Note: the PDK is modified. The flow below ran on ASAP7 with modified .lib files, in which the cells' delays, pin capacitances and power were randomly rescaled. The results are therefore not those of the original ASAP7. The other PDK files (.lef, .gds, wire RC) are unchanged.

**config.mk**
```make
export PLATFORM = asap7
export DESIGN_NAME = multi_pet_feeder_flat
export DESIGN_NICKNAME = d
export VERILOG_FILES = /design/src/rtl/multi_pet_feeder_pkg.sv /design/src/rtl/multi_pet_feeder_if.sv /design/src/rtl/multi_pet_feeder_channel.sv /design/src/rtl/multi_pet_feeder.sv /design/src/flat_wrapper.sv
export SDC_FILE = /design/constraint.sdc
export NUM_CORES = 1
export LEC_CHECK = 0
export BC_NLDM_LIB_FILES = /design/modified/asap7sc7p5t_AO_RVT_FF_nldm_211120.lib /design/modified/asap7sc7p5t_INVBUF_RVT_FF_nldm_220122.lib /design/modified/asap7sc7p5t_OA_RVT_FF_nldm_211120.lib /design/modified/asap7sc7p5t_SIMPLE_RVT_FF_nldm_211120.lib /design/modified/asap7sc7p5t_SEQ_RVT_FF_nldm_220123.lib
export BUFFER_PORTS_ARGS = -buffer_cell BUFx2_ASAP7_75t_R
export CAP_MARGIN = 5
export CORE_ASPECT_RATIO = 0.8
export CORE_MARGIN = 1
export CORE_UTILIZATION = 60
export CORNER = BC
export CTS_BUF_LIST = BUFx2_ASAP7_75t_R
export DETAILED_ROUTE_END_ITERATION = 10
export HOLD_SLACK_MARGIN = 8.0
export PLACE_DENSITY = 0.79
export SLEW_MARGIN = 20
export SYNTH_ARGS = -nofsm -noshare
export SYNTH_HDL_FRONTEND = slang
export SYNTH_SLANG_ARGS = --single-unit
```
**constraint.sdc**
```tcl
# times in ps, capacitances in fF
create_clock -name clk -period 773 [get_ports clk]
set_input_delay 38.65 -clock clk [delete_from_list [all_inputs] [get_ports clk]]
set_output_delay 38.65 -clock clk [all_outputs]
set_load 5 [all_outputs]
```
**src/rtl/multi_pet_feeder_pkg.sv**
```systemverilog
// Shared definitions for the multi-bowl pet feeder.
//   option_e   : keypad command codes
//   ch_state_e : per-channel feeding state
//   ch_cmd_t   : decoded, already-validated command strobes for one channel
//   ch_idx_w() : width of a channel index (at least 1 bit, even for one channel)
package multi_pet_feeder_pkg;

  typedef enum logic [2:0] {
    OPT_IDLE      = 3'd0,
    OPT_POUR_FOOD = 3'd1,
    OPT_STOP_FOOD = 3'd2,
    OPT_INTERVAL  = 3'd3,
    OPT_RESET     = 3'd4
  } option_e;

  typedef enum logic [1:0] {
    CH_IDLE = 2'd0,
    CH_POUR = 2'd1,
    CH_WAIT = 2'd2
  } ch_state_e;

  typedef struct packed {
    logic pour;      // one-shot portion
    logic interval;  // latch interval and start periodic feeding
    logic stop;      // park in IDLE, keep interval
    logic reset;     // park in IDLE, clear interval and portion count
  } ch_cmd_t;

  function automatic int ch_idx_w(input int n);
    return (n <= 1) ? 1 : $clog2(n);
  endfunction

endpackage

```
**src/rtl/multi_pet_feeder_if.sv**
```systemverilog
// Keypad bus of the feeder: command code, target channel, command strobe,
// decimal digit and digit strobe.
//   master : keypad side (drives everything)
//   slave  : feeder side (samples everything)
interface multi_pet_feeder_if #(
  parameter int CHANNELS = 2
);
  import multi_pet_feeder_pkg::*;

  localparam int CH_W = ch_idx_w(CHANNELS);

  logic [2:0]      keyboard_option;
  logic [CH_W-1:0] keyboard_channel;
  logic            option_enable;
  logic [3:0]      keyboard_digit;
  logic            digit_enable;

  modport master (
    output keyboard_option, keyboard_channel, option_enable,
    output keyboard_digit, digit_enable
  );

  modport slave (
    input keyboard_option, keyboard_channel, option_enable,
    input keyboard_digit, digit_enable
  );

endinterface

```
**src/rtl/multi_pet_feeder_channel.sv**
```systemverilog
// feeder_channel: one bowl. IDLE/POUR/WAIT state machine with a pour-tick
// counter, a wait-tick counter and the channel's interval register.
// Optional feature macro: FEEDER_PORTION_LIMIT_EN (portion cap per channel).
// Ports:
//   clk, rst_n     clock / async active-low reset
//   tick_i         shared timing strobe
//   cmd_i          validated command strobes addressed to this channel
//   interval_i     keypad entry value, latched on an interval command
//   food_switch_o  dispenser on while pouring
//   at_limit_o     portion cap reached (always 0 without the feature)
module feeder_channel
  import multi_pet_feeder_pkg::*;
#(
  parameter int POUR_TICKS   = 5,
  parameter int INTERVAL_W   = 16,
  parameter int MAX_PORTIONS = 8
) (
  input  logic                  clk,
  input  logic                  rst_n,
  input  logic                  tick_i,
  input  ch_cmd_t               cmd_i,
  input  logic [INTERVAL_W-1:0] interval_i,
  output logic                  food_switch_o,
  output logic                  at_limit_o
);

  localparam int PW = (POUR_TICKS > 1) ? $clog2(POUR_TICKS) : 1;
  localparam logic [PW-1:0] POUR_LAST = PW'(POUR_TICKS - 1);

  ch_state_e             state_q, state_d;
  logic [PW-1:0]         pour_cnt_q, pour_cnt_d;
  logic [INTERVAL_W-1:0] wait_cnt_q, wait_cnt_d;
  logic [INTERVAL_W-1:0] interval_q, interval_d;
  logic                  periodic_q, periodic_d;
  logic                  pour_entry;
  logic                  limit_hit;

`ifdef FEEDER_PORTION_LIMIT_EN
  localparam int PCW = $clog2(MAX_PORTIONS + 1);
  logic [PCW-1:0] portions_q;

  assign limit_hit = (portions_q == PCW'(MAX_PORTIONS));

  always_ff @(posedge clk or negedge rst_n) begin
    if (!rst_n)            portions_q <= '0;
    else if (cmd_i.reset)  portions_q <= '0;
    else if (pour_entry)   portions_q <= portions_q + PCW'(1);
  end
`else
  assign limit_hit = 1'b0;
`endif

  assign at_limit_o    = limit_hit;
  assign food_switch_o = (state_q == CH_POUR);

  // NOTE: state registers use non-blocking assignments so every flop samples
  // the pre-edge values regardless of process evaluation order.
  always_ff @(posedge clk or negedge rst_n) begin
    if (!rst_n) begin
      state_q    <= CH_IDLE;
      pour_cnt_q <= '0;
      wait_cnt_q <= '0;
      interval_q <= '0;
      periodic_q <= 1'b0;
    end else begin
      state_q    <= state_d;
      pour_cnt_q <= pour_cnt_d;
      wait_cnt_q <= wait_cnt_d;
      interval_q <= interval_d;
      periodic_q <= periodic_d;
    end
  end

  // Commands take priority over the tick, so a tick arriving together with a
  // command is dropped for this channel.
  always_comb begin
    // NOTE: every output gets its hold value first, so no path leaves a
    // signal unassigned and no latch is inferred.
    state_d    = state_q;
    pour_cnt_d = pour_cnt_q;
    wait_cnt_d = wait_cnt_q;
    interval_d = interval_q;
    periodic_d = periodic_q;
    pour_entry = 1'b0;

    if (cmd_i.reset) begin
      state_d    = CH_IDLE;
      pour_cnt_d = '0;
      wait_cnt_d = '0;
      interval_d = '0;
      periodic_d = 1'b0;
    end else if (cmd_i.stop) begin
      state_d    = CH_IDLE;
      pour_cnt_d = '0;
      wait_cnt_d = '0;
      periodic_d = 1'b0;
    end else if (cmd_i.pour) begin
      state_d    = CH_POUR;
      pour_cnt_d = '0;
      wait_cnt_d = '0;
      periodic_d = 1'b0;
      pour_entry = 1'b1;
    end else if (cmd_i.interval) begin
      state_d    = CH_POUR;
      pour_cnt_d = '0;
      wait_cnt_d = '0;
      interval_d = interval_i;
      periodic_d = 1'b1;
      pour_entry = 1'b1;
    end else if (tick_i) begin
      unique case (state_q)
        CH_POUR: begin
          if (pour_cnt_q == POUR_LAST) begin
            pour_cnt_d = '0;
            state_d    = periodic_q ? CH_WAIT : CH_IDLE;
          end else begin
            pour_cnt_d = pour_cnt_q + PW'(1);
          end
        end
        CH_WAIT: begin
          // interval_q is never 0 here: a zero interval is rejected upstream.
          if (wait_cnt_q == interval_q - INTERVAL_W'(1)) begin
            wait_cnt_d = '0;
            if (limit_hit) begin
              state_d    = CH_IDLE;
              periodic_d = 1'b0;
            end else begin
              state_d    = CH_POUR;
              pour_entry = 1'b1;
            end
          end else begin
            wait_cnt_d = wait_cnt_q + INTERVAL_W'(1);
          end
        end
        default: ;
      endcase
    end
  end

endmodule

```
**src/rtl/multi_pet_feeder.sv**
```systemverilog
// multi_pet_feeder: keypad front end plus CHANNELS independent bowl channels.
// Holds the command-strobe edge detector, command decoder/validator, decimal
// entry accumulator and the cmd_error pulse.
// Optional feature macro: FEEDER_PORTION_LIMIT_EN (per-channel portion cap).
// Ports:
//   clk, rst_n     clock / async active-low reset
//   tick_i         1-cycle timing strobe shared by all channels
//   kp             keypad bus (slave side)
//   food_switch_o  per-channel dispenser on
//   cmd_error_o    1-cycle pulse on a rejected command
//   entry_value_o  current accumulated keypad value
module multi_pet_feeder
  import multi_pet_feeder_pkg::*;
#(
  parameter int CHANNELS     = 2,
  parameter int POUR_TICKS   = 5,
  parameter int INTERVAL_W   = 16,
  parameter int MAX_PORTIONS = 8
) (
  input  logic                  clk,
  input  logic                  rst_n,
  input  logic                  tick_i,
  multi_pet_feeder_if.slave     kp,
  output logic [CHANNELS-1:0]   food_switch_o,
  output logic                  cmd_error_o,
  output logic [INTERVAL_W-1:0] entry_value_o
);

  localparam int CH_W = ch_idx_w(CHANNELS);
  localparam int EW   = INTERVAL_W + 4;
  localparam logic [INTERVAL_W-1:0] ENTRY_MAX = '1;

  logic                  opt_en_prev_q;
  logic                  cmd_valid_q;
  logic [2:0]            cmd_code_q;
  logic [CH_W-1:0]       cmd_ch_q;
  logic                  cmd_error_q;
  logic [INTERVAL_W-1:0] entry_q, entry_d;

  logic [CHANNELS-1:0]   at_limit;
  logic                  ch_ok, code_ok, sel_limit, reject, accept, clear_entry;
  logic [INTERVAL_W-1:0] entry_base;
  logic [EW-1:0]         entry_prod;

  // Command fields are captured on the 0->1 edge of option_enable and acted
  // on in the following cycle; holding the strobe high issues nothing more.
  always_ff @(posedge clk or negedge rst_n) begin
    if (!rst_n) begin
      opt_en_prev_q <= 1'b0;
      cmd_valid_q   <= 1'b0;
      cmd_code_q    <= '0;
      cmd_ch_q      <= '0;
      cmd_error_q   <= 1'b0;
      entry_q       <= '0;
    end else begin
      opt_en_prev_q <= kp.option_enable;
      cmd_valid_q   <= kp.option_enable & ~opt_en_prev_q;
      if (kp.option_enable & ~opt_en_prev_q) begin
        cmd_code_q <= kp.keyboard_option;
        cmd_ch_q   <= kp.keyboard_channel;
      end
      cmd_error_q   <= reject;
      entry_q       <= entry_d;
    end
  end

  always_comb begin
    ch_ok     = 32'(cmd_ch_q) < 32'(CHANNELS);
    code_ok   = cmd_code_q <= 3'(OPT_RESET);
    sel_limit = ch_ok ? at_limit[cmd_ch_q] : 1'b0;
    reject    = cmd_valid_q &
                (~code_ok | ~ch_ok |
                 ((cmd_code_q == OPT_INTERVAL) && (entry_q == '0)) |
                 (((cmd_code_q == OPT_POUR_FOOD) || (cmd_code_q == OPT_INTERVAL)) && sel_limit));
    accept      = cmd_valid_q & ~reject;
    clear_entry = accept & ((cmd_code_q == OPT_INTERVAL) || (cmd_code_q == OPT_RESET));
  end

  // A digit arriving with an entry-clearing command starts the new entry.
  always_comb begin
    entry_base = clear_entry ? '0 : entry_q;
    entry_prod = {4'b0, entry_base} * EW'(10) + EW'(kp.keyboard_digit);
    entry_d    = entry_base;
    if (kp.digit_enable && (kp.keyboard_digit <= 4'd9))
      entry_d = (entry_prod > EW'(ENTRY_MAX)) ? ENTRY_MAX : entry_prod[INTERVAL_W-1:0];
  end

  for (genvar i = 0; i < CHANNELS; i++) begin : g_ch
    ch_cmd_t cmd;

    always_comb begin
      cmd = '0;
      if (accept && (cmd_ch_q == CH_W'(i))) begin
        cmd.pour     = (cmd_code_q == OPT_POUR_FOOD);
        cmd.stop     = (cmd_code_q == OPT_STOP_FOOD);
        cmd.interval = (cmd_code_q == OPT_INTERVAL);
        cmd.reset    = (cmd_code_q == OPT_RESET);
      end
    end

    feeder_channel #(
      .POUR_TICKS   (POUR_TICKS),
      .INTERVAL_W   (INTERVAL_W),
      .MAX_PORTIONS (MAX_PORTIONS)
    ) u_channel (
      .clk           (clk),
      .rst_n         (rst_n),
      .tick_i        (tick_i),
      .cmd_i         (cmd),
      .interval_i    (entry_q),
      .food_switch_o (food_switch_o[i]),
      .at_limit_o    (at_limit[i])
    );
  end

  assign cmd_error_o   = cmd_error_q;
  assign entry_value_o = entry_q;

endmodule
```
**src/flat_wrapper.sv**
```systemverilog
// flat-port wrapper written by rule: the top's interface ports become plain ports
module multi_pet_feeder_flat import multi_pet_feeder_pkg::*;
#(
  parameter int CHANNELS     = 2,
  parameter int POUR_TICKS   = 5,
  parameter int INTERVAL_W   = 16,
  parameter int MAX_PORTIONS = 8
)
  (clk, rst_n, tick_i, food_switch_o, cmd_error_o, entry_value_o, kp_keyboard_option, kp_keyboard_channel, kp_option_enable, kp_keyboard_digit, kp_digit_enable);
  multi_pet_feeder_if #(.CHANNELS(CHANNELS)) kp_i ();
  input  logic clk;
  input  logic rst_n;
  input  logic tick_i;
  output logic [CHANNELS-1:0] food_switch_o;
  output logic cmd_error_o;
  output logic [INTERVAL_W-1:0] entry_value_o;
  input wire logic [$bits(kp_i.keyboard_option)-1:0] kp_keyboard_option;
  input wire logic [$bits(kp_i.keyboard_channel)-1:0] kp_keyboard_channel;
  input wire logic [$bits(kp_i.option_enable)-1:0] kp_option_enable;
  input wire logic [$bits(kp_i.keyboard_digit)-1:0] kp_keyboard_digit;
  input wire logic [$bits(kp_i.digit_enable)-1:0] kp_digit_enable;
  assign kp_i.keyboard_option = kp_keyboard_option;
  assign kp_i.keyboard_channel = kp_keyboard_channel;
  assign kp_i.option_enable = kp_option_enable;
  assign kp_i.keyboard_digit = kp_keyboard_digit;
  assign kp_i.digit_enable = kp_digit_enable;
  multi_pet_feeder #(.CHANNELS(CHANNELS), .POUR_TICKS(POUR_TICKS), .INTERVAL_W(INTERVAL_W), .MAX_PORTIONS(MAX_PORTIONS)) u_core (.clk(clk), .rst_n(rst_n), .tick_i(tick_i), .kp(kp_i), .food_switch_o(food_switch_o), .cmd_error_o(cmd_error_o), .entry_value_o(entry_value_o));
endmodule
```
**asap7_excerpts/config.mk**
```make
# Some lines of asap7/config.mk
# The design's config.mk overrides what is set with ?=.
export DONT_USE_CELLS          = *x1p*_ASAP7* *xp*_ASAP7*
export DONT_USE_CELLS          += SDF* ICG*
export IO_PLACER_H             ?= M4
export IO_PLACER_V             ?= M5
export MIN_ROUTING_LAYER       ?= M2
export MIN_CLK_ROUTING_LAYER   ?= M4
export MAX_ROUTING_LAYER       ?= M7
```
**asap7_excerpts/tech.lef**
```lef
# Some lines of asap7/lef/asap7_tech_1x_201209.lef
LAYER M2
  TYPE ROUTING ;
  DIRECTION HORIZONTAL ;
  WIDTH 0.018 ;
  PITCH 0.045 0.036 ;
END M2
LAYER M3
  TYPE ROUTING ;
  DIRECTION VERTICAL ;
  PITCH 0.036 ;
  WIDTH 0.018 ;
END M3
LAYER M4
  TYPE ROUTING ;
  DIRECTION HORIZONTAL ;
  PITCH 0.048 ;
  WIDTH 0.024 ;
END M4
LAYER M5
  TYPE ROUTING ;
  DIRECTION VERTICAL ;
  PITCH 0.048 ;
  WIDTH 0.024 ;
END M5
LAYER M6
  TYPE ROUTING ;
  DIRECTION HORIZONTAL ;
  PITCH 0.064 ;
  WIDTH 0.032 ;
END M6
LAYER M7
  TYPE ROUTING ;
  DIRECTION VERTICAL ;
  PITCH 0.064 ;
  WIDTH 0.032 ;
  TYPE ROUTING ;
  DIRECTION VERTICAL ;
END M7
# Some lines of asap7/lef/asap7sc7p5t_28_R_1x_220121a.lef
SITE asap7sc7p5t
  CLASS CORE ;
  SIZE 0.054 BY 0.270 ;
END asap7sc7p5t
```
**asap7_excerpts/setRC.tcl**
```tcl
# Some lines of asap7/setRC.tcl
# Resistance in kohm and capacitance in fF, per um of wire. Final timing uses extracted values instead.
set_layer_rc -layer M2 -resistance 4.62311E-02 -capacitance 1.84542E-01
set_layer_rc -layer M3 -resistance 3.63251E-02 -capacitance 1.53955E-01
set_layer_rc -layer M4 -resistance 2.03083E-02 -capacitance 1.89434E-01
set_layer_rc -layer M5 -resistance 1.93005E-02 -capacitance 1.71593E-01
set_layer_rc -layer M6 -resistance 1.18619E-02 -capacitance 1.76146E-01
set_layer_rc -layer M7 -resistance 1.25311E-02 -capacitance 1.47030E-01
set_wire_rc -signal -resistance 3.23151E-02 -capacitance 1.73323E-01
set_wire_rc -clock -resistance 5.13971E-02 -capacitance 1.44549E-01
```
**asap7_excerpts/modified/cells.lib**
```liberty
/* Modified .lib (not the original ASAP7 values) */
/* Excerpt of the modified library that the flow read. Cells: for some kinds of gate, the type with
   the most instances after synthesis of run 1. Some cells of the worst setup path after layout of
   run 1 are included. Some of that path's arcs have their delay table, with only the index points
   near the path's slews and loads. Of an arc's conditions, only those that set its delay on the
   path are kept. Further tables are examples, with their first few index points only. All files
   have the units and conditions of the first. Other cells, attributes and tables are omitted. */
/* /design/modified/asap7sc7p5t_AO_RVT_FF_nldm_211120.lib (modified) */
library (asap7sc7p5t_AO_RVT_FF_nldm_211120) {
  delay_model : table_lookup;
  capacitive_load_unit (1,ff);
  leakage_power_unit : "1pW";
  time_unit : "1ps";
  voltage_unit : "1V";
  nom_voltage : 0.77;
  lu_table_template (delay_template_7x7_x1) {
    variable_1 : input_net_transition;
    variable_2 : total_output_net_capacitance;
  }
  cell (AO21x1_ASAP7_75t_R) {
    area : 0.08748;
    leakage_power () {
      value : 78.7345;
    }
    pin (Y) {
      direction : output;
      function : "(A1 * A2) + (B)";
      max_capacitance : 46.08;
    }
    pin (A1) {
      direction : input;
      capacitance : 0.576607;
      rise_capacitance : 0.576607;
      fall_capacitance : 0.568785;
    }
    pin (A2) {
      direction : input;
      capacitance : 0.589781;
      rise_capacitance : 0.589781;
      fall_capacitance : 0.589621;
    }
    pin (B) {
      direction : input;
      capacitance : 0.590051;
      rise_capacitance : 0.582941;
      fall_capacitance : 0.590051;
    }
  }
  cell (AOI22x1_ASAP7_75t_R) {
    area : 0.1458;
    pin (Y) {
      direction : output;
      function : "(!A1 * !B1) + (!A1 * !B2) + (!A2 * !B1) + (!A2 * !B2)";
      max_capacitance : 46.08;
      timing () {
        related_pin : "B1";
        timing_sense : negative_unate;
        timing_type : combinational;
        when : "(!A1 * A2 * B2)";
        cell_rise (delay_template_7x7_x1) {
          index_1 ("40, 80");
          index_2 ("0.72, 1.44");
          values ( \
            "15.1153, 17.4722", \
            "19.3344, 22.3006" \
          );
        }
      }
    }
    pin (A1) {
      direction : input;
      capacitance : 1.11499;
      rise_capacitance : 1.11499;
      fall_capacitance : 1.09919;
    }
    pin (A2) {
      direction : input;
      capacitance : 1.24151;
      rise_capacitance : 1.24151;
      fall_capacitance : 1.24111;
    }
    pin (B1) {
      direction : input;
      capacitance : 1.02597;
      rise_capacitance : 1.02529;
      fall_capacitance : 1.02597;
    }
    pin (B2) {
      direction : input;
      capacitance : 1.16116;
      rise_capacitance : 1.14757;
      fall_capacitance : 1.16116;
    }
  }
}
/* /design/modified/asap7sc7p5t_INVBUF_RVT_FF_nldm_220122.lib (modified) */
library (asap7sc7p5t_INVBUF_RVT_FF_nldm_211120) {
  lu_table_template (delay_template_7x7_x1) {
    variable_1 : input_net_transition;
    variable_2 : total_output_net_capacitance;
  }
  cell (BUFx2_ASAP7_75t_R) {
    area : 0.0729;
    leakage_power () {
      value : 69.5829;
    }
    pin (Y) {
      direction : output;
      function : "A";
      max_capacitance : 92.16;
      timing () {
        related_pin : "A";
        timing_sense : positive_unate;
        timing_type : combinational;
        cell_rise (delay_template_7x7_x1) {
          index_1 ("20, 40, 80");
          index_2 ("1.44, 2.88");
          values ( \
            "24.464, 27.7423", \
            "29.7693, 33.1531", \
            "36.6136, 40.1851" \
          );
        }
      }
    }
    pin (A) {
      direction : input;
      capacitance : 0.732843;
      rise_capacitance : 0.732843;
      fall_capacitance : 0.732417;
    }
  }
  cell (INVx1_ASAP7_75t_R) {
    area : 0.04374;
    leakage_power () {
      value : 19.5697;
    }
    pin (Y) {
      direction : output;
      function : "!A";
      max_capacitance : 46.08;
      timing () {
        related_pin : "A";
        timing_sense : negative_unate;
        timing_type : combinational;
        cell_rise (delay_template_7x7_x1) {
          index_1 ("40, 80, 160");
          index_2 ("1.44, 2.88, 5.76");
          values ( \
            "18.4634, 25.7288, 36.7303", \
            "24.9482, 34.6332, 49.444", \
            "33.9664, 46.8704, 67.0795" \
          );
        }
      }
    }
    pin (A) {
      direction : input;
      capacitance : 0.683716;
      rise_capacitance : 0.683678;
      fall_capacitance : 0.683716;
    }
  }
}
/* /design/modified/asap7sc7p5t_OA_RVT_FF_nldm_211120.lib (modified) */
library (asap7sc7p5t_OA_RVT_FF_nldm_211120) {
  lu_table_template (delay_template_7x7_x1) {
    variable_1 : input_net_transition;
    variable_2 : total_output_net_capacitance;
  }
  power_lut_template (power_template_7x7_x1) {
    variable_1 : input_transition_time;
    variable_2 : total_output_net_capacitance;
  }
  cell (OA211x2_ASAP7_75t_R) {
    area : 0.11664;
    pin (Y) {
      direction : output;
      function : "(A1 * B * C) + (A2 * B * C)";
      max_capacitance : 92.16;
      timing () {
        related_pin : "A2";
        timing_sense : positive_unate;
        timing_type : combinational;
        cell_fall (delay_template_7x7_x1) {
          index_1 ("5, 10, 20");
          index_2 ("5.76, 11.52, 23.04");
          values ( \
            "32.5653, 41.0403, 56.4301", \
            "33.9848, 42.4738, 57.8699", \
            "37.2954, 45.7842, 61.1737" \
          );
        }
      }
    }
    pin (A1) {
      direction : input;
      capacitance : 0.470814;
      rise_capacitance : 0.466876;
      fall_capacitance : 0.470814;
    }
    pin (A2) {
      direction : input;
      capacitance : 0.496265;
      rise_capacitance : 0.495958;
      fall_capacitance : 0.496265;
    }
    pin (B) {
      direction : input;
      capacitance : 0.380205;
      rise_capacitance : 0.380205;
      fall_capacitance : 0.374353;
    }
    pin (C) {
      direction : input;
      capacitance : 0.389117;
      rise_capacitance : 0.389117;
      fall_capacitance : 0.382054;
    }
  }
  cell (OA21x2_ASAP7_75t_R) {
    area : 0.10206;
    leakage_power () {
      value : 118.393;
    }
    pin (Y) {
      direction : output;
      function : "(A1 * B) + (A2 * B)";
      max_capacitance : 92.16;
      internal_power () {
        related_pin : "B";
        when : "(!A1 * A2)";
        rise_power (power_template_7x7_x1) {
          index_1 ("5, 10, 20");
          index_2 ("1.44, 2.88");
          values ( \
            "0.128238, 0.134173", \
            "0.124753, 0.130294", \
            "0.121944, 0.125909" \
          );
        }
      }
    }
    pin (A1) {
      direction : input;
      capacitance : 0.537971;
      rise_capacitance : 0.530804;
      fall_capacitance : 0.537971;
    }
    pin (A2) {
      direction : input;
      capacitance : 0.564186;
      rise_capacitance : 0.564186;
      fall_capacitance : 0.564126;
    }
    pin (B) {
      direction : input;
      capacitance : 0.553599;
      rise_capacitance : 0.553599;
      fall_capacitance : 0.547449;
    }
  }
}
/* /design/modified/asap7sc7p5t_SIMPLE_RVT_FF_nldm_211120.lib (modified) */
library (asap7sc7p5t_SIMPLE_RVT_FF_nldm_250407) {
  lu_table_template (delay_template_7x7) {
    variable_1 : input_net_transition;
    variable_2 : total_output_net_capacitance;
  }
  power_lut_template (power_template_7x7) {
    variable_1 : input_transition_time;
    variable_2 : total_output_net_capacitance;
  }
  cell (AND3x1_ASAP7_75t_R) {
    area : 0.08748;
    cell_leakage_power : 57.3892;
    leakage_power () {
      value : 57.3892;
    }
    pin (Y) {
      direction : output;
      function : "(A * B * C)";
      max_capacitance : 46.08;
      timing () {
        related_pin : "A";
        timing_sense : positive_unate;
        timing_type : combinational;
        cell_rise (delay_template_7x7) {
          index_1 ("20, 40");
          index_2 ("0.72, 1.44");
          values ( \
            "26.9914, 30.5343", \
            "31.6333, 35.2118" \
          );
        }
      }
    }
    pin (A) {
      direction : input;
      capacitance : 0.679455;
      rise_capacitance : 0.678519;
      fall_capacitance : 0.679455;
    }
    pin (B) {
      direction : input;
      capacitance : 0.636945;
      rise_capacitance : 0.636945;
      fall_capacitance : 0.625327;
    }
    pin (C) {
      direction : input;
      capacitance : 0.671234;
      rise_capacitance : 0.671234;
      fall_capacitance : 0.658817;
    }
  }
  cell (FAx1_ASAP7_75t_R) {
    area : 0.20412;
    pin (CON) {
      direction : output;
      function : "(!A * !B) + (!A * !CI) + (!B * !CI)";
      max_capacitance : 46.08;
      timing () {
        related_pin : "CI";
        timing_sense : negative_unate;
        timing_type : combinational;
        when : "(!A * B)";
        cell_rise (delay_template_7x7) {
          index_1 ("10, 20");
          index_2 ("1.44, 2.88");
          values ( \
            "28.0232, 39.3853", \
            "32.5888, 43.9627" \
          );
        }
      }
    }
    pin (SN) {
      direction : output;
      function : "(A * B * !CI) + (A * !B * CI) + (!A * B * CI) + (!A * !B * !CI)";
      max_capacitance : 46.08;
    }
    pin (A) {
      direction : input;
      capacitance : 1.67549;
      rise_capacitance : 1.67549;
      fall_capacitance : 1.67395;
    }
    pin (B) {
      direction : input;
      capacitance : 1.83842;
      rise_capacitance : 1.83574;
      fall_capacitance : 1.83842;
    }
    pin (CI) {
      direction : input;
      capacitance : 1.35406;
      rise_capacitance : 1.35221;
      fall_capacitance : 1.35406;
    }
  }
  cell (MAJx2_ASAP7_75t_R) {
    area : 0.13122;
    cell_leakage_power : 131.059;
    leakage_power () {
      value : 131.059;
    }
    pin (Y) {
      direction : output;
      function : "(A * B) + (A * C) + (B * C)";
      max_capacitance : 92.16;
    }
    pin (A) {
      direction : input;
      capacitance : 0.541273;
      rise_capacitance : 0.541273;
      fall_capacitance : 0.541022;
    }
    pin (B) {
      direction : input;
      capacitance : 1.02557;
      rise_capacitance : 1.01651;
      fall_capacitance : 1.02557;
    }
    pin (C) {
      direction : input;
      capacitance : 0.883189;
      rise_capacitance : 0.881098;
      fall_capacitance : 0.883189;
    }
  }
  cell (NAND2x1_ASAP7_75t_R) {
    area : 0.08748;
    cell_leakage_power : 62.7996;
    leakage_power () {
      value : 62.7996;
    }
    pin (Y) {
      direction : output;
      function : "(!A) + (!B)";
      max_capacitance : 46.08;
      timing () {
        related_pin : "A";
        timing_sense : negative_unate;
        timing_type : combinational;
        cell_fall (delay_template_7x7) {
          index_1 ("20, 40, 80");
          index_2 ("11.52, 23.04");
          values ( \
            "38.0117, 66.7297", \
            "42.952, 71.7493", \
            "51.1953, 81.6763" \
          );
        }
      }
    }
    pin (A) {
      direction : input;
      capacitance : 1.21925;
      rise_capacitance : 1.21925;
      fall_capacitance : 1.1812;
    }
    pin (B) {
      direction : input;
      capacitance : 1.22102;
      rise_capacitance : 1.2192;
      fall_capacitance : 1.22102;
    }
  }
  cell (NOR2x1_ASAP7_75t_R) {
    area : 0.08748;
    cell_leakage_power : 49.5427;
    leakage_power () {
      value : 49.5427;
    }
    pin (Y) {
      direction : output;
      function : "(!A * !B)";
      max_capacitance : 46.08;
      timing () {
        related_pin : "A";
        timing_sense : negative_unate;
        timing_type : combinational;
        cell_rise (delay_template_7x7) {
          index_1 ("5, 10");
          index_2 ("0.72, 1.44, 2.88");
          values ( \
            "9.33562, 11.9348, 17.0185", \
            "11.0125, 13.6947, 18.8038" \
          );
        }
      }
    }
    pin (A) {
      direction : input;
      capacitance : 1.02407;
      rise_capacitance : 0.989585;
      fall_capacitance : 1.02407;
    }
    pin (B) {
      direction : input;
      capacitance : 1.03794;
      rise_capacitance : 1.03794;
      fall_capacitance : 1.0361;
    }
  }
  cell (OR3x1_ASAP7_75t_R) {
    area : 0.08748;
    cell_leakage_power : 85.9119;
    leakage_power () {
      value : 85.9119;
    }
    pin (Y) {
      direction : output;
      function : "(A) + (B) + (C)";
      max_capacitance : 46.08;
      timing () {
        related_pin : "C";
        timing_sense : positive_unate;
        timing_type : combinational;
        cell_rise (delay_template_7x7) {
          index_1 ("40, 80, 160");
          index_2 ("2.88, 5.76");
          values ( \
            "26.2667, 34.7639", \
            "30.5594, 38.9975", \
            "35.5942, 44.0004" \
          );
        }
      }
    }
    pin (A) {
      direction : input;
      capacitance : 0.594862;
      rise_capacitance : 0.594862;
      fall_capacitance : 0.593745;
    }
    pin (B) {
      direction : input;
      capacitance : 0.558;
      rise_capacitance : 0.547329;
      fall_capacitance : 0.558;
    }
    pin (C) {
      direction : input;
      capacitance : 0.588104;
      rise_capacitance : 0.576178;
      fall_capacitance : 0.588104;
    }
  }
  cell (TIEHIx1_ASAP7_75t_R) {
    area : 0.04374;
    cell_leakage_power : 0.56215;
    leakage_power () {
      value : 0.56215;
    }
    pin (H) {
      direction : output;
      function : "1";
    }
  }
  cell (XNOR2x2_ASAP7_75t_R) {
    area : 0.16038;
    cell_leakage_power : 108.055;
    leakage_power () {
      value : 108.055;
    }
    pin (Y) {
      direction : output;
      function : "(A * B) + (!A * !B)";
      max_capacitance : 92.16;
      timing () {
        related_pin : "A";
        timing_sense : non_unate;
        timing_type : combinational;
        cell_rise (delay_template_7x7) {
          index_1 ("5, 10");
          index_2 ("1.44, 2.88, 5.76");
          values ( \
            "29.0294, 32.2038, 37.9029", \
            "30.647, 33.8289, 39.5223" \
          );
        }
      }
      internal_power () {
        related_pin : "B";
        rise_power (power_template_7x7) {
          index_1 ("5, 10, 20");
          index_2 ("1.44, 2.88, 5.76");
          values ( \
            "0.743131, 0.754858, 0.764811", \
            "0.736032, 0.747057, 0.757619", \
            "0.731728, 0.742974, 0.753635" \
          );
        }
      }
    }
    pin (A) {
      direction : input;
      capacitance : 0.984838;
      rise_capacitance : 0.979005;
      fall_capacitance : 0.984838;
    }
    pin (B) {
      direction : input;
      capacitance : 0.923049;
      rise_capacitance : 0.923049;
      fall_capacitance : 0.835577;
    }
  }
}
/* /design/modified/asap7sc7p5t_SEQ_RVT_FF_nldm_220123.lib (modified) */
library (asap7sc7p5t_SEQ_RVT_FF_nldm_220123) {
  lu_table_template (delay_template_7x7) {
    variable_1 : input_net_transition;
    variable_2 : total_output_net_capacitance;
  }
  power_lut_template (passive_power_template_7x1) {
    variable_1 : input_transition_time;
  }
  cell (DFFASRHQNx1_ASAP7_75t_R) {
    area : 0.37908;
    leakage_power () {
      value : 106.776;
    }
    pin (QN) {
      direction : output;
      function : "IQN";
      max_capacitance : 46.08;
      timing () {
        related_pin : "CLK";
        timing_sense : non_unate;
        timing_type : rising_edge;
        cell_fall (delay_template_7x7) {
          index_1 ("40, 80");
          index_2 ("5.76, 11.52");
          values ( \
            "101.206, 125.451", \
            "109.797, 134.069" \
          );
        }
      }
    }
    pin (CLK) {
      direction : input;
      capacitance : 0.573593;
      rise_capacitance : 0.573593;
      fall_capacitance : 0.573372;
      internal_power () {
        when : "(!D * !RESETN * !SETN * !QN)";
        rise_power (passive_power_template_7x1) {
          index_1 ("5, 10, 20");
          values ( \
            "0.30774, 0.303287, 0.298974" \
          );
        }
      }
    }
    pin (D) {
      direction : input;
      capacitance : 0.710709;
      rise_capacitance : 0.710709;
      fall_capacitance : 0.707383;
    }
    pin (RESETN) {
      direction : input;
      capacitance : 0.915316;
      rise_capacitance : 0.915316;
      fall_capacitance : 0.912345;
    }
    pin (SETN) {
      direction : input;
      capacitance : 1.32748;
      rise_capacitance : 1.32481;
      fall_capacitance : 1.32748;
    }
    ff (IQN,IQNN) {
      clear : "!SETN";
      clocked_on : "CLK";
      next_state : "!D";
      preset : "!RESETN";
    }
  }
}
```
Results with the modified .lib:
After elaboration in Yosys (flattened, before gate mapping)
Index checks and enable logic that the tools add are counted.

storage, ports and cells
  bits in registers = 99
  input port bits = 13
  output and inout bits = 19
  logic and storage cells = 154

cells by class
  add/subtract/negate cells = 7
  multipliers = 1
  $lt $le $gt $ge = 4
  equality and inequality tests = 20
  multiplexer cells = 68
  bitwise gates (word level) = 10
  reduce and logical (&&, ||, !) cells = 28

operators with widths
  cell                                                              number
  two-way mux 16 bit                                                25
  two-way mux 3 bit                                                 14
  adder 16 x 1 -> 16 bit (second input constant)                    2
  equality test 16 bit                                              2
  two-way mux 2 bit                                                 16
  subtractor 16 x 1 -> 16 bit (second input constant)               2
  nonzero test 5 bit                                                6
  adder 20 x 4 -> 20 bit                                            1
  greater-than comparator 20 x 16 -> 1 bit (second input constant)  1
  multiplier 16 x 3 -> 19 bit (second input constant)               1
  zero test 16 bit                                                  1
  != test 6 x 1 -> 1 bit (second input constant)                    2
  != test 6 x 2 -> 1 bit (second input constant)                    2
  nonzero test 6 bit                                                2
  equality test 3 bit (second input constant)                       3
  two-way mux 1 bit                                                 9
  two-way mux 4 bit                                                 2
  != test 2 bit (second input constant)                             4
  one-hot mux 2 bit (2 select lines)                                2
  AND reduction 2 bit                                               4
  AND reduction 4 bit                                               2
  nonzero test 4 bit                                                2
  adder 3 x 1 -> 3 bit (second input constant)                      2
  equality test 3 x 2 -> 1 bit (second input constant)              2
  13 further kinds                                                  29

Logic depth before layout (Yosys ltp)
Gate-level depths: netlist of run 1.

  depth after elaboration = 14
  mapped depth = 23
  mapped depth without buffers = 17

Hierarchy
From an unflattened synthesis of run 1, not the netlist that was laid out.

second synthesis, totals
  cells, all modules = 958
  area, all modules = 124.105 um2

modules (own cells, without submodules)
  module            instances  cells each  area each (um2)  sequential area each (um2)
  feeder_channel    2          252         35.079           14.405
  multi_pet_feeder  1          454         53.946           8.719

Worst setup path after synthesis of run 1
Ideal clock, no wire load.

  kind = register to register
  start point = register u_core.entry_q[10], in the netlist u_core.entry_value_o[10]
  end point = register u_core.entry_q[3], in the netlist u_core.entry_value_o[3]
  library setup time = 23.9 ps
  data arrival time = 706.8 ps
  data required time = 749.1 ps
  setup slack = 42.3 ps
  cell stages (with the launch flop) = 23
  buffers on the path = 5
  period minus slack after synthesis = 730.7 ps
  cell sequence = DFFASRHQNx1 > AND4x1 > AND5x1 > AOI211x1 > NAND2x1 > BUFx6f > BUFx2 > AND2x2 > NAND2x1 > FAx1 > FAx1 > INVx1 > AND3x1 > OA21x2 > AND3x4 > NAND2x2 > OR5x1 > BUFx3 > OR5x1 > OA211x2 > BUFx6f > BUFx12f > AOI21x1

on the way
  longest elaborated chain between the ends = 14

ends and longest elaborated chain
  element                                   line                    text
  from (decl)                               multi_pet_feeder.sv:38  logic [INTERVAL_W-1:0] entry_q, entry_d;
  from (signal assigned)                    multi_pet_feeder.sv:63  entry_q <= entry_d;
  zero test 16 bit                          multi_pet_feeder.sv:73  ((cmd_code_q == OPT_INTERVAL) && (entry_q == '0)) |
  logical AND 1 bit                         multi_pet_feeder.sv:73
  OR 1 bit                                  multi_pet_feeder.sv:72  (~code_ok | ~ch_ok |
  OR 1 bit                                  multi_pet_feeder.sv:73
  AND 1 bit                                 multi_pet_feeder.sv:71  reject = cmd_valid_q &
  inverter 1 bit                            multi_pet_feeder.sv:75  accept = cmd_valid_q & ~reject;
  AND 1 bit                                 multi_pet_feeder.sv:75
  AND 1 bit                                 multi_pet_feeder.sv:76  clear_entry = accept & ((cmd_code_q == OPT_INTERVAL) || (cmd_code_q == OPT_RESET));
  two-way mux 16 bit (*)                    multi_pet_feeder.sv:81  entry_base = clear_entry ? '0 : entry_q;
  multiplier 16 x 3 -> 19 bit               multi_pet_feeder.sv:82  entry_prod = {4'b0, entry_base} * EW'(10) + EW'(kp.keyboard_digit);
  adder 20 x 4 -> 20 bit                    multi_pet_feeder.sv:82
  greater-than comparator 20 x 16 -> 1 bit  multi_pet_feeder.sv:85  entry_d = (entry_prod > EW'(ENTRY_MAX)) ? ENTRY_MAX : entry_prod[INTERVAL_W-1:0];
  two-way mux 16 bit                        multi_pet_feeder.sv:85
  two-way mux 16 bit (*)                    multi_pet_feeder.sv:84  if (kp.digit_enable && (kp.keyboard_digit <= 4'd9))
  net u_core.entry_d[3]                     multi_pet_feeder.sv:38

Mark *: on every way through the listed nets, which the timed path passes. The rest lies on a longest branch.
A chain may end at the register's enable or synchronous reset.

Final worst setup path of run 1
  start point = register u_core.cmd_code_q[2]
  end point = register u_core.entry_q[1], in the netlist u_core.entry_value_o[1]

on the way
  longest elaborated chain between the ends = 14
  elaborated cells between the ends (all ways) = 21
  those cells by class = add/sub: 1; mul: 1; order compare: 2; eq/ne: 3; mux: 3; bitwise: 7; reduce/logical: 4

ends and longest elaborated chain
  element                                                 line                                            text
  from (decl)                                             multi_pet_feeder.sv:35                          logic [2:0] cmd_code_q;
  from (signal assigned)                                  multi_pet_feeder.sv:59                          cmd_code_q <= kp.keyboard_option;
  less-or-equal comparator 3 bit (tied with other cells)  multi_pet_feeder.sv:69                          code_ok = cmd_code_q <= 3'(OPT_RESET);
  inverter 1 bit (tied with other cells)                  multi_pet_feeder.sv:72
  OR 1 bit / logical AND 1 bit (equally long branches)    multi_pet_feeder.sv:72, multi_pet_feeder.sv:74
  OR 1 bit                                                multi_pet_feeder.sv:73
  AND 1 bit                                               multi_pet_feeder.sv:71
  inverter 1 bit                                          multi_pet_feeder.sv:75
  AND 1 bit                                               multi_pet_feeder.sv:75
  AND 1 bit (*)                                           multi_pet_feeder.sv:76
  two-way mux 16 bit (*)                                  multi_pet_feeder.sv:81
  multiplier 16 x 3 -> 19 bit                             multi_pet_feeder.sv:82
  adder 20 x 4 -> 20 bit                                  multi_pet_feeder.sv:82
  greater-than comparator 20 x 16 -> 1 bit                multi_pet_feeder.sv:85
  two-way mux 16 bit                                      multi_pet_feeder.sv:85
  two-way mux 16 bit (*)                                  multi_pet_feeder.sv:84
  net u_core.entry_d[1]                                   multi_pet_feeder.sv:38

Marked as above.

The excerpt's cells in the synthesized netlist of run 1
instances and area
  cell                           number  total area (um2)
  DFFASRHQNx1                    99      37.529
  INVx1                          72      3.149
  OR3x1                          63      5.511
  OA21x2                         60      6.124
  AND3x1                         56      4.899
  XNOR2x2                        51      8.179
  NAND2x1                        41      3.587
  AO21x1                         37      3.237
  BUFx2                          34      2.479
  NOR2x1                         26      2.274
  MAJx2                          14      1.837
  OA211x2                        13      1.516
  FAx1                           2       0.408
  AOI22x1                        2       0.292
  TIEHIx1                        1       0.044
  types not in the excerpt (28)  270     32.470
  total                          841     113.534

Cell delays on the worst setup path of the routed design of run 1
Loads are pin plus wire capacitance. Wire resistance can move a delay away from a plain table lookup.

start of the path
  kind = register to register
  clock arrival at the launching flip-flop = 81.2 ps

arcs
  cell         arc        edges         wire delay to the input (ps)  input transition (ps)  fanout  load capacitance (fF)  cell delay (ps)
  DFFASRHQNx1  CLK -> QN  rise -> fall  0.0                           53.5                   7       5.85                   104.3
  INVx1        A -> Y     fall -> rise  0.3                           65.4                   6       4.26                   37.6
  OR3x1        C -> Y     rise -> rise  0.5                           49.8                   4       4.05                   30.6
  NAND2x1      A -> Y     rise -> fall  0.3                           30.3                   14      12.82                  42.4
  NAND2x1      A -> Y     fall -> rise  1.8                           80.3                   2       1.93                   36.0
  AND2x2       B -> Y     rise -> rise  0.2                           39.2                   3       3.87                   35.3
  NAND2x1      B -> Y     rise -> fall  0.6                           22.5                   1       1.46                   12.7
  FAx1         CI -> CON  fall -> rise  0.1                           16.4                   1       1.49                   31.4
  FAx1         CI -> CON  rise -> fall  0.1                           48.7                   2       1.42                   36.7
  INVx1        A -> Y     fall -> rise  0.1                           46.6                   2       1.90                   21.9
  AND3x1       A -> Y     rise -> rise  0.1                           27.4                   1       0.65                   28.3
  OA21x2       B -> Y     rise -> rise  0.0                           12.1                   2       2.43                   21.1
  AND3x4       C -> Y     rise -> rise  0.2                           14.2                   3       4.06                   31.8
  NAND2x2      B -> Y     rise -> fall  0.3                           18.2                   4       3.45                   12.9
  OR5x1        C -> Y     fall -> fall  0.2                           17.0                   6       5.89                   53.6
  OR5x1        C -> Y     fall -> fall  0.9                           42.4                   2       1.39                   42.9
  OA211x2      A2 -> Y    fall -> fall  0.1                           17.0                   15      19.04                  53.4
  AOI22x1      B1 -> Y    fall -> rise  2.9                           64.0                   1       0.75                   17.8
  BUFx2        A -> Y     rise -> rise  0.0                           23.3                   1       0.81                   23.9

end of the path
  data arrival time = 764.7 ps
  data required time = 836.1 ps
  setup slack = 71.4 ps

Results with the modified .lib:
==> out/summary.txt, run 1 <==
Outcome - completed
H-tree depth - 3
Placed cell count - 1033
Pre-CTS setup slack - 118.4 ps
Asr flop ratio synth - 100.0%
GRT Util Overall - 10.34%
CP Launch Type - flop
Combinational power share - 55.2%
Final Instance Count excl. Fillers - 1083
Clock Latency Late Sink - 85 ps
Max-slew violations - 0
Synth top area share - 33.06%
Cts bufs inserted - 9
Area Growth Syn to Fin - 9.914%
DRT Pass-1 Iters - 4
Skew final - 9.350 ps
Area of the multi-input gates - 69.14 um2
Post-Syn Instances - 841
Hold Path Class - in -> reg
Main synth FF type - DFFASRHQNx1
Root buf cell - BUFx2
Clock sinks - 99
Top-count cell post-synth - DFFASRHQNx1
Diode count - 0
CP max FO - 15
Xor and xnor area share after synthesis - 11.44%
Routed wire per std cell - 1.953 um
Number of vias per cell - 7.602
Max Root-Sink Buffers - 2
Largest cells by area after synthesis - DFFASRHQNx1, XNOR2x2, OA21x2
Post-synthesis compound-gate area fraction - 22.40%
Largest family of logic cells by synthesized area - simple AND/OR/NAND/NOR gates
Worst-Margin Slew - 189.3 ps
Sequential power share - 33.5%
Critical path cell sequence - INVx1 -> OR3x1 -> NAND2x1 -> NAND2x1 -> AND2x2 -> NAND2x1 -> FAx1 -> FAx1 -> INVx1 -> AND3x1 -> OA21x2 -> AND3x4 -> NAND2x2 -> OR5x1 -> OR5x1 -> OA211x2 -> AOI22x1 -> BUFx2
Final setup violation count - 0
Avg Synthesized Cell Area - 0.1350 um2
Max_cap viols - 0
Hold path depth - 5
Final setup margin - 71.40 ps
Worst Reg2Reg Path Length in Cells - 18
Power per unit of standard cell area - 6880 nW/um2
Die Y-Extent - 14.30 um
Share of post-route cells with drive strength above 1 - 34.94%
Crit path max-delay family - simple AND/OR/NAND/NOR gates
Placeable Area - 186.3 um2
Critical path arrival - 765 ps
Peak supply drop - 2486 uV
Total grt overflow - 0
Hold Vio Cnt, Final - 0
Sw Share - 47.23%
Max_slew headroom - 40.84%
Critical path's most frequent cell - NAND2x1
Post-Route WL - 2115 um
Final RePlAce weighted congestion - 0.5662
Number of DRC markers in iteration 0 - 172
IO Count - 32
Largest net degree at the start of global routing - 53
CP Data Required Time - 836 ps
Tcrit/Tclk final - 90.76%
Leakage - 61.93 nW
Minimum clock period after layout - 701.6 ps
Critical Path Sink Type - flop
Sw Pwr - 0.0004055 W
HPWL after detailed placement - 1578 um
Critical Path Max Stage Delay - 104 ps
CP Depth - 18
WP buf/inv - 3
Synth Cell Area - 113.5 um2
First-pass GRT wire length - 3440 um
Nets - 1004
CTS tree - done
Layout fillers - 1016
IO buf count - 31
Register area share after synthesis - 33.06%
Initial core utilization - 60.93%
# rows - 45
Die footprint - 248.6 um2
Final TNS setup - 0 ps
Fmax - 1425 MHz
Clock slew at reported path FFs - 54 ps
#FFs+latches synth - 99
Vias - 8233
Post-synth top cells - DFFASRHQNx1, INVx1, OR3x1, OA21x2, AND3x1
Storage element area - 37.53 um2
Post_cts resized - 0
Synth area leader - DFFASRHQNx1
Unrepaired setup endpoints after global routing - no
Internal power - 0.0004530 W
DRC Markers - 0
Simple-gate share of the synthesized area - 25.08%
Slowest stage cell, crit path - DFFASRHQNx1
Clk pwr share - 11.3%
Post-synthesis adder-cell area fraction - 1.978%
Synth unique cells - 43
YS warnings - 1
Crit Path Class - reg -> reg
Die width - 17.38 um
Routed Antenna Nets - 0
Total power draw - 0.0008586 W
Vias in the first global route - 7162
[sequential cells by signal (all words and copies together) (netlist names)]
signal,cells
u_core.opt_en_prev_q,1
u_core.g_ch.u_channel.state_q,4
u_core.g_ch.u_channel.wait_cnt_q,32
u_core.cmd_ch_q,1
u_core.cmd_error_o,1
u_core.g_ch.u_channel.periodic_q,2
u_core.g_ch.u_channel.pour_cnt_q,6
u_core.cmd_valid_q,1
u_core.entry_value_o,16
u_core.cmd_code_q,3
u_core.g_ch.u_channel.interval_q,32
[cells by family (layout without fill, tap and decap cells)]
logic type / after synthesis / after routing
AO/OA/AOI/OAI: 224 / 224
flip-flops: 99 / 99
AND/OR/NAND/NOR: 305 / 305
adder cells (fa/ha/maj): 16 / 16
buffers and inverters: 115 / 169
XOR/XNOR: 81 / 81
other: 1 / 99
[stage by stage]
| stage | instance area [um2] | hold slack (ps) | utilization, % |
|---|---|---|---|
| after floorplan | 117.8 | 12.28 | - |
| after global placement | 120.4 | 44.73 | 64.64 |
| after detailed placement | 120.4 | 45.01 | 64.64 |
| after CTS | 124.0 | 9.843 | 66.55 |
| after global routing | 124.8 | 9.675 | 66.97 |
| final | 124.8 | 12.15 | 66.97 |
[power by group through the flow]
stage / Combinational, W / Sequential [W] / Clock, W
after floorplan: 0.000419 / 0.000283 / 0
after global placement: 0.000462 / 0.000291 / 0
after detailed placement: 0.000466 / 0.000291 / 0
after CTS: 0.000471 / 0.000288 / 0.0000974
after global routing: 0.000497 / 0.000293 / 0.000102
final: 0.000474 / 0.000288 / 0.0000969
[worst reg2reg max path, stage delays in order, from the launching register on]
cell         delay, ps
DFFASRHQNx1        104
INVx1               38
OR3x1               31
NAND2x1             43
NAND2x1             38
AND2x2              36
NAND2x1             13
FAx1                31
FAx1                37
INVx1               22
AND3x1              28
OA21x2              21
AND3x4              32
NAND2x2             13
OR5x1               54
OR5x1               44
OA211x2             53
AOI22x1             21
BUFx2               24
[final timing paths]
check / startpoint / to / slack [ps]
max in group asynchronous: rst_n / u_core.g_ch[0].u_channel.interval_q[11] / 639
min in group asynchronous: rst_n / u_core.g_ch[1].u_channel.pour_cnt_q[0] / 26
hold reg to reg: u_core.g_ch[0].u_channel.state_q[0] / u_core.g_ch[0].u_channel.state_q[0] / 58
setup / recovery: u_core.cmd_code_q[2] / u_core.entry_value_o[1] / 71
hold / removal: kp_keyboard_option[2] / u_core.cmd_code_q[2] / 12
setup reg to reg: u_core.cmd_code_q[2] / u_core.entry_value_o[1] / 71
[cells in the final DEF (no fill, tap or decap), types with 3 or more instances in the layout]
master and instances:
BUFx2 72, AND3x1 56, MAJx2 14, INVx1 72, NOR2x1 26, OA33x2 3, OAI22x1 4, AND5x1 9
OAI21x1 40, BUFx3 17, AO32x1 8, AOI21x1 35, DFFASRHQNx1 99, AO221x1 3, NOR3x1 8, OA211x2 13
NAND2x1 41, OR5x1 7, OA21x2 60, TIEHIx1 99, AND4x1 12, XNOR2x2 51, NAND3x1 3, AOI211x1 6
INVx4 5, AO22x1 4, AND2x2 47, OR3x1 63, OA22x2 4, XOR2x2 30, OR2x2 22, AO21x1 37
OR4x1 8
[area by class of cell]
cell class / instances / area share (%)
inverters: 72 / 2.524
flip-flops and latches: 99 / 30.07
clock inverters: 6 / 0.6309
clock buffers: 9 / 0.5258
tie cells: 99 / 3.470
well taps: 90 / 2.103
multi-input cells: 626 / 55.40
repair buffers: 82 / 5.269
[timing repair]
item,in CTS,in global routing
setup buffers,0,0
hold buffers,29,4
hold endpoints to repair,63,7
[per-layer routing]
layer / track usage, % / vias to the layer above / routed length [um]
M4: 2.003 / 37 / 226
M5: 1.653 / 0 / 24
M7: 0 / - / 0
M6: 0 / 0 / 0
M2: 27.11 / 4591 / 848
M3: 19.76 / 471 / 1015
M1: - / 3134 / -
Power figures use the tool's default switching activity.
==> run 2: changes to the inputs <==
- CORE_UTILIZATION: 60 -> 50
- PLACE_DENSITY: 0.79 -> 0.68
- SLEW_MARGIN: 20 -> 5
Results with the modified .lib:
==> run 2 against run 1 <==
  * Register-to-register slack improved by 5 ps
  * Largest cell class unchanged
  * Core utilization fell by 11 points
  * Die area rose by 17%
  * Largest power group unchanged
  * Critical endpoint unchanged
==> out/summary.txt, run 2 (synthesis results as in run 1) <==
Outcome - completed
GRT Util Overall - 9.318%
Layer carrying the most global-route usage - M2
Cts bufs inserted - 9
Root buf cell - BUFx2
Nets - 1000
M4 Use GR - 2.141%
Die Y-Extent - 15.48 um
Diode count - 0
M3 Use GR - 17.26%
Post-Route WL - 2217 um
Critical Path Sink Type - flop
Critical path arrival - 759 ps
Postcts setup bufs - 0
Hold path depth - 5
WP buf/inv - 2
Hold WS - 12.63 ps
Power per unit of standard cell area - 6888 nW/um2
Share of post-route cells with drive strength above 1 - 34.68%
Leakage - 61.46 nW
Reg-to-Reg Start - u_core.cmd_code_q[1]
Slowest stage cell, crit path - DFFASRHQNx1
IO buf count - 31
Hold Vio Cnt, Final - 0
Minimum clock period after layout - 696.7 ps
Routed length on M2 - 969 um
Max Root-Sink Buffers - 2
Tcrit/Tclk final - 90.13%
R2r endpoint - u_core.entry_value_o[1]
First-pass GRT wire length - 3605 um
Vias in the first global route - 7220
Initial core utilization - 51.10%
Largest net degree at the start of global routing - 54
Clock Latency Late Sink - 85 ps
Critical path's most frequent cell - NAND2x1
Fmax - 1435 MHz
Total grt overflow - 0
Number of vias per cell - 7.500
Die footprint - 291.7 um2
Critical path cell sequence - NAND2x1 -> OR2x2 -> NAND2x1 -> NAND2x1 -> AND2x2 -> NAND2x1 -> FAx1 -> FAx1 -> INVx1 -> AND3x1 -> OA21x2 -> AND3x4 -> NAND2x2 -> OR5x1 -> OR5x1 -> OA211x2 -> AOI22x1 -> BUFx2
H-tree depth - 3
IO Count - 32
R2R Setup Slk - 76 ps
GR Util M2 - 24.74%
Critical Path Max Stage Delay - 103 ps
Final TNS setup - 0 ps
Max-slew violations - 0
Routed wl M4 - 197 um
Hold Path Class - in -> reg
DRC Markers - 0
DRT Pass-1 Iters - 4
Vias - 8153
Peak supply drop - 1740 uV
# rows - 49
Worst-Margin Slew - 257.7 ps
HPWL after detailed placement - 1641 um
CP Launch Type - flop
Crit Path Class - reg -> reg
Commonest cells after routing, fill and taps aside - DFFASRHQNx1, TIEHIx1, INVx1
Routed Antenna Nets - 0
Crit path max-delay family - simple AND/OR/NAND/NOR gates
Routed wire per std cell - 2.040 um
Skew final - 10.44 ps
CP max FO - 15
Placed cell count - 1041
CP Data Required Time - 835 ps
Final Instance Count excl. Fillers - 1087
Clock slew at reported path FFs - 59 ps
Die width - 18.85 um
Final setup violation count - 0
Max_slew headroom - 19.48%
Placeable Area - 222.2 um2
Max_cap viols - 0
Unrepaired setup endpoints after global routing - no
Clock sinks - 99
Final RePlAce weighted congestion - 0.5663
Number of DRC markers in iteration 0 - 187
Worst Reg2Reg Path Length in Cells - 18
Post_cts resized - 0
Area Growth Syn to Fin - 9.529%
Hold path endpoint - u_core.cmd_code_q[1]
Hold Startpoint - kp_keyboard_option[1]
DR WL M3 - 1019 um
CTS tree - done
==> run 2: timing repair <==
action	4_1_cts	5_1_grt
hold endpoints to repair	62	1
hold buffers	30	1
endpoints found under the setup margin	0	0
==> run 2: area by class of cell <==
class | count | area, um2
clock inverters | 6 | 0.7582
fillers | 1254 | 97.83
inverters | 72 | 3.149
tie cells | 99 | 4.330
well taps | 98 | 2.858
multi-input cells | 626 | 69.14
repair buffers | 78 | 5.934
flip-flops and latches | 99 | 37.53
clock buffers | 9 | 0.6561
==> run 2: power breakdown <==
part           internal (W)  switching [W]  leakage (nW)
Sequential         0.000217      0.0000702          6.24
Clock             0.0000211      0.0000760         0.565
Combinational      0.000214       0.000258          54.7
Total              0.000452       0.000404          61.5
==> run 2: routing by layer <==
layer / up-vias / share of wire (%)
M7: - / 0
M6: 0 / 0.090
M5: 3 / 1.3
M4: 30 / 8.9
M3: 391 / 46
M1: 3126 / -
M2: 4603 / 44
==> run 2: worst max path at each step <==
stage	startpoint	to	slack (ps)	cells past startpoint
floorplan	u_core.entry_value_o[10]	u_core.entry_value_o[3]	42	22
global placement	u_core.cmd_code_q[2]	u_core.entry_value_o[1]	127	17
detailed placement	u_core.cmd_code_q[2]	u_core.entry_value_o[1]	122	17
CTS	u_core.cmd_code_q[1]	u_core.entry_value_o[1]	84	18
global route	u_core.cmd_code_q[1]	u_core.entry_value_o[1]	56	18
finish	u_core.cmd_code_q[1]	u_core.entry_value_o[1]	76	18
==> run 2: stage by stage <==
step	utilization (%)	area [um2]	power, W	setup WS (ps)
2_1_floorplan	-	117.8	0.0007024	42.31
3_3_place_gp	54.31	120.7	0.0007560	126.8
4_1_cts	55.94	124.3	0.0008580	84.17
5_1_grt	55.97	124.4	0.0008955	55.87
3_5_place_dp	54.31	120.7	0.0007584	122.0
6_report	55.97	124.4	0.0008566	76.31
==> run 2: tightest hold or removal path, stage by stage <==
cell and delay, ps:
BUFx2 15, BUFx2 19, BUFx2 19, OA21x2 18, BUFx2 18
==> run 3: changes to the inputs <==
- ABC_AREA: not set -> 1
Results with the modified .lib:
==> run 3 against run 2 <==
  * Final area rose by 8.8%
  * Global-route usage fell by 0.099 points
  * Clock power fell by 3.0%
  * Power rose by 20%
  * Sequential share of layout area fell by 2.4 points
  * Wire length rose by 5.6%
  * Combinational power rose by 34%
==> out/summary.txt, run 3 <==
Hold path endpoint - u_core.entry_value_o[0]
Synth Cell Area - 125.2 um2
Critical Path Max Stage Delay - 95 ps
H-tree depth - 3
Total grt overflow - 0
Synth top area share - 29.98%
Critical path's most frequent cell - NAND2x1
HPWL after detailed placement - 1848 um
Critical path arrival - 781 ps
Routed Antenna Nets - 0
Storage element area - 37.53 um2
Post-synth top cells - INVx1, NAND2x1, DFFASRHQNx1, AO21x1, AOI21x1
Clk pwr share - 9.1%
YS warnings - 1
IO buf count - 31
R2R Setup Slk - 55 ps
Hold WS - 16.40 ps
Skew final - 9.718 ps
Nets - 1162
Max_slew headroom - 27.36%
Number of vias per cell - 7.050
Crit Path Class - reg -> reg
Worst-Margin Slew - 232.5 ps
Final TNS setup - 0 ps
Final RePlAce weighted congestion - 0.5518
Tcrit/Tclk final - 92.84%
Share of post-route cells with drive strength above 1 - 21.01%
Commonest non-fill, non-tap cell in the layout - INVx1
Area Growth Syn to Fin - 8.094%
Register area share after synthesis - 29.98%
Routed wire per std cell - 1.865 um
# rows - 52
Postcts setup bufs - 0
Minimum clock period after layout - 717.7 ps
Main synth FF type - DFFASRHQNx1
Clock sinks - 99
Clock Latency Late Sink - 84 ps
Vias in the first global route - 7823
Critical path cell sequence - NAND2x1 -> NOR2x2 -> INVx3 -> NAND2x1 -> NAND2x1 -> AND2x2 -> NAND2x1 -> FAx1 -> FAx1 -> INVx1 -> OAI21x1 -> NOR2x2 -> OAI21x1 -> AOI21x1 -> OAI21x1 -> AOI211x1 -> INVx2 -> AOI211x1 -> AOI211x1 -> AOI21x1
First-pass GRT wire length - 3829 um
Internal power - 0.0004702 W
Fmax - 1393 MHz
Synth area leader - DFFASRHQNx1
WP buf/inv - 3
Top-count cell post-synth - INVx1
CP Data Required Time - 836 ps
Post-Syn Instances - 1008
Hold Path Class - in -> reg
Vias - 8855
GRT Util Overall - 9.219%
Avg Synthesized Cell Area - 0.1242 um2
Power per unit of standard cell area - 7611 nW/um2
Hold path depth - 6
Layout fillers - 1359
DRC Markers - 0
Synth unique cells - 39
Cts bufs inserted - 9
Sequential power share - 29.3%
Die width - 19.69 um
Sw Pwr - 0.0005597 W
R2r endpoint - u_core.entry_value_o[1]
IO Count - 32
Placeable Area - 247.9 um2
Slowest stage cell, crit path - DFFASRHQNx1
Hold Startpoint - kp_keyboard_digit[0]
Sw Share - 54.34%
Critical Path Sink Type - flop
Area of the multi-input gates - 76.55 um2
Post-Route WL - 2342 um
Hold Vio Cnt, Final - 0
Unrepaired setup endpoints after global routing - no
Leakage - 60.08 nW
Reg-to-Reg Start - u_core.cmd_code_q[0]
#FFs+latches synth - 99
CP Launch Type - flop
Asr flop ratio synth - 100.0%
Combinational power share - 61.5%
Final setup violation count - 0
CTS tree - done
Worst Reg2Reg Path Length in Cells - 20
Max-slew violations - 0
Die Y-Extent - 16.15 um
Largest net degree at the start of global routing - 57
Crit path max-delay family - compound AO/OA/AOI/OAI gates
CP max FO - 28
Clock slew at reported path FFs - 56 ps
Largest cells by area after synthesis - DFFASRHQNx1, NAND2x1, AOI21x1
Max_cap viols - 0
Number of DRC markers in iteration 0 - 191
Outcome - completed
Initial core utilization - 50.49%
Diode count - 0
DRT Pass-1 Iters - 4
Commonest cells after routing, fill and taps aside - INVx1, NAND2x1, DFFASRHQNx1, TIEHIx1, AO21x1
Peak supply drop - 1569 uV
Die footprint - 318.0 um2
CP Depth - 20
Root buf cell - BUFx2
Max Root-Sink Buffers - 2
## run 3: how the worst max path moves through the flow
stage | start | endpoint | slack [ps]
2_1_floorplan | u_core.entry_value_o[11] | u_core.entry_value_o[12] | 117
3_5_place_dp | u_core.cmd_code_q[1] | u_core.entry_value_o[1] | 74
4_1_cts | u_core.cmd_code_q[1] | u_core.entry_value_o[3] | 64
5_1_grt | u_core.cmd_code_q[0] | u_core.entry_value_o[0] | 29
3_3_place_gp | u_core.cmd_code_q[1] | u_core.entry_value_o[1] | 86
6_report | u_core.cmd_code_q[0] | u_core.entry_value_o[1] | 55
## run 3: metrics by stage
step           cells  utilization [%]  power [W]  worst slack [ps]  instance area [um2]
2_1_floorplan   1106                -  0.0008780             116.8                129.5
3_3_place_gp    1204            53.06  0.0009289             85.61                131.5
3_5_place_dp    1204            53.06  0.0009336             73.55                131.5
4_1_cts         1256            54.58   0.001033             63.78                135.3
5_1_grt         1256            54.58   0.001079             28.91                135.3
6_report        1256            54.58   0.001030             55.35                135.3
## run 3: cell families (layout without fill, tap and decap cells)
family,after synthesis,in the layout,synth area share (%)
compound gates,313,313,29.43
xor+xnor,52,52,6.674
fa+ha+maj,2,2,0.3261
buf+inv,209,255,8.840
flops,99,99,29.98
other cells,1,99,0.03494
simple gates,332,332,24.71
## run 3: routing by layer
metal  wire (um)  up-vias  track usage, %
M7             0        -               0
M6             0        0               0
M5            32        0           1.445
M4           194       40           1.828
M3          1147      438           18.16
M2           967     4881           23.47
M1             -     3496               -
## run 3: cell type report
| cell class | count | share of cell area [%] |
|---|---|---|
| Tap cell | 104 | 2.241 |
| Inverter | 168 | 5.527 |
| Multi-Input combinational cell | 699 | 56.57 |
| Clock buffer | 9 | 0.4849 |
| Sequential cell | 99 | 27.73 |
| Timing Repair Buffer | 71 | 3.879 |
| Tie cell | 99 | 3.200 |
| Clock inverter | 7 | 0.3663 |
## run 3: power by group through the flow
| stage | combinational (W) | sequential (W) | clock, W |
|---|---|---|---|
| detailed placement | 0.000628 | 0.000306 | 0 |
| finish | 0.000634 | 0.000302 | 0.0000942 |
| global placement | 0.000624 | 0.000305 | 0 |
| floorplan | 0.000584 | 0.000294 | 0 |
| CTS | 0.000634 | 0.000302 | 0.0000958 |
| global route | 0.000670 | 0.000307 | 0.000101 |
## run 3: what timing repair did
| item | 4_1_cts | 5_1_grt |
|---|---|---|
| hold endpoints to repair | 67 | 0 |
| gates resized for setup | 0 | 0 |
| hold buffers | 36 | 0 |
## run 3: worst min-delay path: cells and delay by family
kind | cells | cell delay, ps
AO/OA/AOI/OAI | 1 | 7
buffers and inverters | 4 | 73
AND/OR/NAND/NOR | 1 | 11
